`src/rtl/dual_port_ram_be.sv`:
```
`default_nettype none
// ============================================================================
// Module  : dual_port_ram_be
// Purpose : Simple dual-port RAM with per-lane write masks, selectable
//           read-during-write policy, optional output register and a
//           post-reset clear sequencer.
// Revision: 1.0 - initial release
// ============================================================================
module dual_port_ram_be #(
  parameter int SIZE         = 8,
  parameter int DEPTH        = 16,
  parameter int BYTE_W       = 8,
  parameter int RD_MODE      = 0,
  parameter int OUT_REG      = 0,
  parameter int CLEAR_ON_RST = 1,
  localparam int LANES       = SIZE / BYTE_W,
  localparam int AW          = $clog2(DEPTH)
) (
  input  logic              clk,
  input  logic              rst,
  output logic              busy,
  input  logic [AW-1:0]     write_address,
  input  logic [SIZE-1:0]   write_data,
  input  logic [LANES-1:0]  write_mask,
  input  logic              write_en,
  input  logic [AW-1:0]     read_address,
  input  logic              read_en,
  output logic [SIZE-1:0]   read_data,
  output logic              read_valid
);

  localparam logic [0:0]    c_st_clear  = 1'b0;
  localparam logic [0:0]    c_st_run    = 1'b1;
  localparam logic [AW:0]   c_depth     = (AW+1)'(DEPTH);
  localparam logic [AW-1:0] c_last_addr = AW'(DEPTH - 1);

  logic [0:0]      state_q, state_d;
  logic [AW-1:0]   clr_cnt_q, clr_cnt_d;
  logic [SIZE-1:0] mem [DEPTH];

  logic            w_run;
  logic            w_wr_ok;
  logic            w_rd_ok;
  logic            w_rd_in_range;
  logic            w_collision;
  logic [SIZE-1:0] w_bit_mask;
  logic [SIZE-1:0] w_mem_word;
  logic [SIZE-1:0] w_merged;
  logic [SIZE-1:0] w_rd_word;
  logic            rd_valid_q;
  logic [SIZE-1:0] rd_data_q;

  // State register
  always_ff @(posedge clk) begin
    if (rst) begin
      state_q   <= (CLEAR_ON_RST != 0) ? c_st_clear : c_st_run;
      clr_cnt_q <= '0;
    end else begin
      state_q   <= state_d;
      clr_cnt_q <= clr_cnt_d;
    end
  end

  // Next-state logic: walk the clear pointer once through the array
  always_comb begin
    state_d   = state_q;
    clr_cnt_d = clr_cnt_q;
    if (state_q == c_st_clear) begin
      if (clr_cnt_q == c_last_addr) begin
        state_d = c_st_run;
      end else begin
        clr_cnt_d = clr_cnt_q + AW'(1);
      end
    end
  end

  // Output logic
  always_comb begin
    busy  = (state_q == c_st_clear);
    w_run = (state_q == c_st_run);
  end

  for (genvar i = 0; i < LANES; i++) begin : g_lane
    assign w_bit_mask[i*BYTE_W +: BYTE_W] = {BYTE_W{write_mask[i]}};
  end

  always_comb begin
    w_wr_ok       = w_run && !rst && write_en && ({1'b0, write_address} < c_depth);
    w_rd_ok       = w_run && read_en;
    w_rd_in_range = ({1'b0, read_address} < c_depth);
    w_collision   = w_wr_ok && (write_address == read_address);
    w_mem_word    = mem[read_address];
    w_merged      = (write_data & w_bit_mask) | (w_mem_word & ~w_bit_mask);
    w_rd_word     = '0;
    if (w_rd_in_range) begin
      w_rd_word = ((RD_MODE != 0) && w_collision) ? w_merged : w_mem_word;
    end
  end

  // Array is not reset; the clear sequencer zeroes it one word per cycle
  always_ff @(posedge clk) begin
    if (busy) begin
      mem[clr_cnt_q] <= '0;
    end else if (w_wr_ok) begin
      for (int i = 0; i < LANES; i++) begin
        if (write_mask[i]) begin
          mem[write_address][i*BYTE_W +: BYTE_W] <= write_data[i*BYTE_W +: BYTE_W];
        end
      end
    end
  end

  always_ff @(posedge clk) begin
    if (rst) begin
      rd_valid_q <= 1'b0;
      rd_data_q  <= '0;
    end else begin
      rd_valid_q <= w_rd_ok;
      if (w_rd_ok) begin
        rd_data_q <= w_rd_word;
      end
    end
  end

  if (OUT_REG != 0) begin : g_out_reg
    logic            out_valid_q;
    logic [SIZE-1:0] out_data_q;

    always_ff @(posedge clk) begin
      if (rst) begin
        out_valid_q <= 1'b0;
        out_data_q  <= '0;
      end else begin
        out_valid_q <= rd_valid_q;
        if (rd_valid_q) begin
          out_data_q <= rd_data_q;
        end
      end
    end

    assign read_valid = out_valid_q;
    assign read_data  = out_data_q;
  end else begin : g_no_out_reg
    assign read_valid = rd_valid_q;
    assign read_data  = rd_data_q;
  end

endmodule
`default_nettype wire

```
`config.mk`:
```
export PLATFORM = asap7
export DESIGN_NAME = dual_port_ram_be
export DESIGN_NICKNAME = d
export VERILOG_FILES = /design/src/rtl/dual_port_ram_be.sv
export SDC_FILE = /design/constraint.sdc
export NUM_CORES = 1
export LEC_CHECK = 0
export BUFFER_PORTS_ARGS = -buffer_cell BUFx2_ASAP7_75t_R
export CAP_MARGIN = 20
export CORE_MARGIN = 0.75
export CORE_UTILIZATION = 55
export CORNER = BC
export CTS_BUF_LIST = BUFx16f_ASAP7_75t_R
export DETAILED_ROUTE_END_ITERATION = 10
export GPL_TIMING_DRIVEN = 0
export PLACE_DENSITY = 0.77
export SLEW_MARGIN = 20
export SYNTH_ARGS = -nofsm -noshare
export SYNTH_HDL_FRONTEND = slang
export SYNTH_SLANG_ARGS = --single-unit
export TNS_END_PERCENT = 50
```
`constraint.sdc`:
```
# times in ps, capacitances in fF
create_clock -name clk -period 210 [get_ports clk]
set_input_delay 10.5 -clock clk [delete_from_list [all_inputs] [get_ports clk]]
set_output_delay 10.5 -clock clk [all_outputs]
set_load 5 [all_outputs]
```
## Word-level counts from Yosys, hierarchy flattened

Memories as Yosys holds them, arrays and structs flattened. A register that Yosys moved wholly into a read port is not among the register bits.
Cells that the tools add are included.

| storage, ports and cells | value |
|---|---|
| bits in writable memories | 128 |
| output and inout port bits | 10 |
| memories kept | 1 |
| input port bits | 21 |
| flip-flop bits (word level) | 6 |

| operators by class | value |
|---|---|
| add/sub/neg operators | 1 |
| bitwise logic cells | 2 |
| muxes and demuxes | 10 |
| reductions and logical operators | 6 |
| eq/ne operators | 1 |

Memory list:

| memory | words | width | rd ports | clocked after Yosys merged registers in | wr ports | line | RTL |
|---|---|---|---|---|---|---|---|
| mem | 16 | 8 | 1 | 1 | 1 | 39 | `logic [SIZE-1:0] mem [DEPTH];` |

Operators with widths:

| operator | number |
|---|---|
| two-way mux 1 bit | 8 |
| two-way mux 8 bit | 1 |
| OR reduction 8 bit | 1 |
| adder 4 x 1 -> 4 bit (second input constant) | 1 |
| equality test 4 bit (second input constant) | 1 |
| two-way mux 4 bit | 1 |
| logical AND 1 bit | 3 |
| NOT 1 bit | 2 |
| AND reduction 2 bit | 1 |
| logical NOT 1 bit | 1 |

## Depth between registers and ports, before layout

Gate-level depths: netlist (run 1).

| depth | value |
|---|---|
| depth after elaboration | 8 |
| mapped depth | 9 |

## Least setup slack after synthesis (run 1)

No wires, ideal clock.

| timing path | value |
|---|---|
| kind | reg-to-reg |
| start point | register state_q |
| end point | memory mem[10][4] |
| path slack | -22.1 ps |
| data arrival time | 216.8 ps |
| path buffers | 3 |
| stages on the path, launching flop included | 9 |
| data required time | 194.8 ps |
| cell sequence | DFFHQNx1 NOR2x1 BUFx2 AOI21x1 OA211x2 BUFx3 BUFx2 AND3x1 AO21x1 |

| on the way | value |
|---|---|
| word-level cells in the longest chain between the ends | 7 |
| elaborated cells between the ends (all ways) | 10 |

Ends and longest elaborated chain:

| what | line | RTL |
|---|---|---|
| from (decl) | 37 | `logic [0:0] state_q, state_d;` |
| from (signal assigned) | 56 | `state_q <= (CLEAR_ON_RST != 0) ? c_st_clear : c_st_run;` |
| from (signal assigned) | 59 | `state_q <= state_d;` |
| logical AND 1 bit (2 in series) | 88 | `w_wr_ok = w_run && !rst && write_en && ({1'b0, write_address} < c_depth);` |
| two-way mux 1 bit | 104 | `end else if (w_wr_ok) begin` |
| two-way mux 1 bit | 102 | `if (busy) begin` |
| two-way mux 1 bit (implied by the code) | 107 | `mem[write_address][i*BYTE_W +: BYTE_W] <= write_data[i*BYTE_W +: BYTE_W];` |
| OR reduction 8 bit (no line) | - |  |
| two-way mux 8 bit (no line) (tied with other cells) | - |  |
| to (decl) | 39 |  |

Several ways; a longest one is shown, not always the timed one.

## Final worst setup path (run 1)

| timing path | value |
|---|---|
| start point | register state_q |
| end point | memory mem[10][6] |

Same word-level chain as after synthesis.

==> metrics.txt, run 1 <==
status=complete, but fails checks; failing checks=negative setup slack; top-count cell post-synth=DFFHQNx1; syn avg cell area=0.125 um^2; vias=approximately 7700; share of cells above drive strength 1=0.255; top post-synthesis cells by area=DFFHQNx1 (42%), AND3x1 (11%), AO21x1 (9.3%), AOI21x1 (9.1%), NAND2x1 (6.1%); number of vias per cell=just under 8; vias in the first global route=7050; fin util=0.660; Starting Density=0.560; Max Cap Viol=0; Post-Syn Instances=roughly 800; Seq/Total Area, Yosys=0.416; worst vdd ir=a little under 0.01 V; Post-DP Area=between 100 and 150 um^2; global-route wire length before repair=3680 um; worst setup path class=reg -> reg; total gr overflow=0; YS warnings=1; M3 WL=1210 um; CTS tree=done; Pleak=80.8 nW; Final Max Slew Viols=0; Final setup viols=31; Yosys cell types=22; Worst slew margin=0.788; routed wire length=2440 um; Vert. Die Dim=around 15 um; TritonCTS Buffers=17; critical path launch point type=flop; Top Ports=31; clock buffer depth=2; M4 Use GR=0.0440; M4 wire length=320 um; pwr dens=between 20000 and 30000 nW/um^2; Synth async-reset ratio=0; Syn Nets=820; GR Util M3=0.271; Final Skew=between 4 and 5 ps; num rows=49; Synth top area share=0.416; synthesized area=99.6 um^2; Setup WS post-layout=-8.06 ps; final period demand of the worst path=218 ps; RSZ-0062 raised after global routing=true; H-Tree Depth=4; GR Util M2=0.301; clk root buf=BUFx16f; GRT Resource Usage Total=0.132; largest net degree at the start of global routing=17; DRT Pass-1 Iters=4; Synth top cells by count=DFFHQNx1 (142), AND3x1 (127), AO21x1 (106), INVx1 (87), AOI21x1 (78); Critical Path AT=253 ps; ys flop type=DFFHQNx1; GP Congestion=0.602; Crit path required time=245 ps; WL/cell=2.49 um; Diodes inserted=0; Layout Cell Area excl Fill=approximately 120 um^2; DP Wirelength=1740 um; final hold violations=0; clock-pin slew on the worst setup and hold paths=10 ps; Horiz. Die Dim=approximately 15 um; die area=224 um^2; Total Power=3.14 mW; Worst-Skew Late Latency=48 ps; M2 wire length=roughly 870 um; core footprint=around 180 um^2; DRT iter0 DRCs=217; GRT busiest layer=M2; port bufs=26; endpoint class of the critical path=flop; critical path peak fanout=6; clock sinks=around 140; final-stage net count=890; Place WS=-30.5 ps; DR DRC count=0; Max Freq=between 4 and 5 GHz; Final Cycle Share=1.04; Yosys reg bits=142; worst slew pin tran=67.8 ps; Routed Antenna Nets=0; Syn-to-layout area delta=17.8%; Hold WC Path Type=in -> reg; TNS Setup=-162 ps; leading area contributor after synthesis=DFFHQNx1
==> area by class of cell <==
class,count,area [um^2]
repair buffers,51,4.36
clock buffers,22,7.06
fillers,818,60.5
clock inverters,10,0.758
multi-input cells,515,51.1
plain buffers,55,5.98
well taps,98,2.86
inverters,87,3.81
flip-flops and latches,142,41.4
==> path summary, 6_finish.rpt <==
path | start | to | slack, ps | depth (start not counted)
max | state_q$_SDFF_PP0_ | mem[10][6]$_DFFE_PP_ | -8 | 7
min | read_address[3] | read_data[4]$_SDFFE_PP0P_ | 5 | 3
max reg2reg | state_q$_SDFF_PP0_ | mem[10][6]$_DFFE_PP_ | -8 | 7
min reg2reg | mem[14][2]$_DFFE_PP_ | mem[14][2]$_DFFE_PP_ | 38 | 1
==> metrics by stage <==
step / instances / hold slack (ps)
after global routing: 980 / 4.38
after CTS: 974 / 2.75
after floorplan: 799 / 11.0
after detailed placement: 923 / 25.5
after global placement: 923 / 25.3
final: 980 / 4.76
==> per-layer routing <==
| layer | part of all wire | vias to the layer above |
|---|---|---|
| M1 | - | 2905 |
| M2 | 0.36 | 4155 |
| M3 | 0.50 | 601 |
| M4 | 0.13 | 57 |
| M5 | 0.015 | 0 |
| M6 | 0 | 0 |
| M7 | 0 | - |
==> placed cells by master (no fill, tap or decap), drive strengths merged <==
cell / n
OR2: 2
AOI22: 3
AO32: 1
AND2: 9
INV: 97
AND4: 3
AO22: 3
OR3: 11
OA21: 4
AOI211: 2
OR4: 12
OA211: 49
BUF: 128
OA31: 3
AO222: 5
NOR2: 27
AOI21: 78
AO21: 106
AND3: 127
DFFHQN: 142
NAND2: 70
==> flip-flops by register name, summed over array words and instances, names as in the netlist <==
| name | count |
|---|---|
| mem | 128 |
| read_data | 8 |
| clr_cnt_q | 4 |
| read_valid | 1 |
| state_q | 1 |
==> cells by family after synthesis <==
logic type / share of synthesized area
and+or+nand+nor: 0.231
buffers and inverters: 0.0786
AOI/OAI and AO/OA: 0.274
DFF: 0.416
==> timing repair <==
item / in CTS / in global routing
cloned: 1 / 4
setup endpoints to repair: 127 / 107
setup buffers: 13 / 2
hold endpoints to repair: 3 / 0
pin swaps: 6 / 8
resized for setup: 24 / 30
hold buffers: 5 / 0
==> power breakdown <==
group | switching [mW] | internal (mW) | leakage, nW | total [mW]
clock network | 0.506 | 0.973 | 7.70 | 1.48
logic | 0.192 | 0.188 | 51.0 | 0.380
registers | 0.0945 | 1.19 | 22.1 | 1.28
==> worst max-delay path, cell delays in order, from the launching register on <==
cell	delay, ps
DFFHQNx2	51
OR2x2	26
OR3x1	29
OA211x2	34
BUFx6f	18
BUFx4f	19
AND3x1	14
AOI21x1	9
No activity file was read; power rests on OpenSTA's default activity.
==> run 2, diff against run 1 <==
Settings changed: HOLD_SLACK_MARGIN set to 6.0.
==> run 2 against run 1 <==
Net effect:
- the run still ends with negative setup slack unresolved
- die area stayed put
- non-clock buffer count increased by 2
- total power about the same
- clock skew fell by 0.31 ps
- sequential power about the same
- clock power about the same
==> metrics.txt, run 2 (synthesis results as in run 1) <==
status=complete, but fails checks; failing checks=negative setup slack; share of cells above drive strength 1=0.257 (+0.00169); vias in the first global route=7065 (+0.21%); Critical Path AT=254 ps (about the same); TNS Setup=-158 ps (+4.13 ps); Final Cycle Share=1.04 (about the same); final-stage net count=892 (+0.22%); Vert. Die Dim=15.0 um (unchanged); most flop-heavy register=mem; port bufs=26 (unchanged); Top Ports=31 (unchanged); DRT Pass-1 Iters=4 (unchanged); clock buffer depth=2 (unchanged); Layout Cell Area excl Fill=118 um^2 (+0.12%); Place WS=-30.5 ps (unchanged); final period demand of the worst path=218 ps (+0.0142 ps); clk root buf=BUFx16f; fin util=0.661 (+0.000820); storage element area=41.4 um^2 (unchanged); core footprint=178 um^2 (unchanged); most frequent cells in the layout=DFFHQNx1 (141), AND3x1 (127), AO21x1 (105); total gr overflow=0 (unchanged); Hold WC Path Type=in -> reg; Largest register FFs=128 (unchanged); routed wire length=2440 um (+0.12%); GRT Resource Usage Total=0.132 (about the same); DP Wirelength=1740 um (unchanged); r2r endpoint=mem[10][6]$_DFFE_PP_; vias=7761 (+0.56%); Worst-Skew Late Latency=48 ps (about the same); CTS tree=done; H-Tree Depth=4 (unchanged); die area=224 um^2 (unchanged); Syn-to-layout area delta=18.0%; most common cell after layout, fill and taps aside=DFFHQNx1; Final setup viols=31 (unchanged); number of vias per cell=7.90 (+0.35%); Worst R2R Start=state_q$_SDFF_PP0_; Placed Cells=923 (unchanged); worst setup path class=reg -> reg; largest net degree at the start of global routing=17 (unchanged); Final Skew=4.61 ps (-0.306 ps); Setup WS post-layout=-8.07 ps (-0.0142 ps); Routed Antenna Nets=0 (unchanged); clock-pin slew on the worst setup and hold paths=10 ps (about the same); Register-to-Register Path Depth=7 (unchanged); Starting Density=0.560 (unchanged); Max Cap Viol=0 (unchanged); Pleak=80.9 nW (+0.14%); TritonCTS Buffers=17 (unchanged); Fill cells=819 (+0.12%); Final Max Slew Viols=0 (unchanged); worst vdd ir=0.00974 V (+0.20%); clock sinks=142 (unchanged); RSZ-0062 raised after global routing=true; end of the worst hold path=mem[2][5]$_DFFE_PP_; Post-DP Area=105 um^2 (unchanged); DR DRC count=0 (unchanged); global-route wire length before repair=3680 um (+0.14%); Crit path required time=245 ps (about the same); final cell count without fillers=982 (+0.20%); GP Congestion=0.602 (unchanged); Diodes inserted=0 (unchanged); pwr dens=26700 nW/um^2 (about the same); critical path launch point type=flop; critical path peak fanout=6 (unchanged); num rows=49 (unchanged); final hold violations=0 (unchanged); Multi-input gate area=51.1 um^2 (unchanged); Horiz. Die Dim=15.0 um (unchanged); reg2reg setup slack=-8 ps (about the same); WL/cell=2.48 um (about the same); Hold Crit Start=write_data[5]; endpoint class of the critical path=flop; Hold Crit Depth=4 (+1); Max Freq=4.59 GHz (about the same); Worst slew margin=0.788 (about the same); DRT iter0 DRCs=193 (-11%); worst slew pin tran=67.7 ps (-0.120 ps)
run 2: cell count changes in the layout (fill, tap and decap cells not counted), sizes merged:
cell / delta
BUF: +2
run 2: worst max-delay path, stage by stage (launching register included):
cell and delay (ps):
DFFHQNx2 51, OR2x2 26, OR3x1 29, OA211x2 34, BUFx6f 18, BUFx4f 18, AND3x1 14, AOI21x1 9
run 2: cell type report:
type,instances,share of cell area
Clock buffer,22,0.0600
Multi-Input combinational cell,515,0.435
Sequential cell,142,0.352
Tap cell,98,0.0243
Buffer,55,0.0509
Timing Repair Buffer,53,0.0383
Inverter,87,0.0324
Clock inverter,10,0.00645
run 2: power breakdown:
part | leakage (nW) | total, mW | internal, mW | switching, mW
Clock | 7.70 | 1.48 | 0.973 | 0.507
Sequential | 22.1 | 1.28 | 1.19 | 0.0945
Combinational | 51.1 | 0.381 | 0.188 | 0.192
run 2: how the worst max path moves through the flow:
stage / startpoint / end / slack [ps] / cells after the start
2_1_floorplan: state_q$_SDFF_PP0_ / mem[4][4]$_DFFE_PP_ / -11 / 5
3_3_place_gp: state_q$_SDFF_PP0_ / mem[4][4]$_DFFE_PP_ / -27 / 5
3_5_place_dp: state_q$_SDFF_PP0_ / mem[4][5]$_DFFE_PP_ / -31 / 5
4_1_cts: state_q$_SDFF_PP0_ / mem[10][2]$_DFFE_PP_ / -4 / 7
5_1_grt: state_q$_SDFF_PP0_ / mem[10][6]$_DFFE_PP_ / -11 / 7
6_report: state_q$_SDFF_PP0_ / mem[10][6]$_DFFE_PP_ / -8 / 7
run 2: through the flow:
stage / power [mW] / hold WS [ps]
final: 3.14 / 8.77
after global routing: 3.20 / 10.2
after CTS: 3.13 / 7.49
after floorplan: 1.59 / 11.0
after detailed placement: 1.65 / 25.5
after global placement: 1.64 / 25.3
run 2: what timing repair did:
action | CTS | global route
setup endpoints to repair | 127 | 107
setup buffers | 13 | 2
pin swaps | 6 | 8
hold endpoints to repair | 8 | 0
gates cloned | 1 | 4
hold buffers | 7 | 0
gates resized for setup | 24 | 30
run 2: per-layer routing:
metal  routed length [um]  global-route usage
M6                      0                   0
M3                   1220               0.272
M4                    331              0.0440
M2                    851               0.301
M5                     35              0.0251
M7                      0                   0
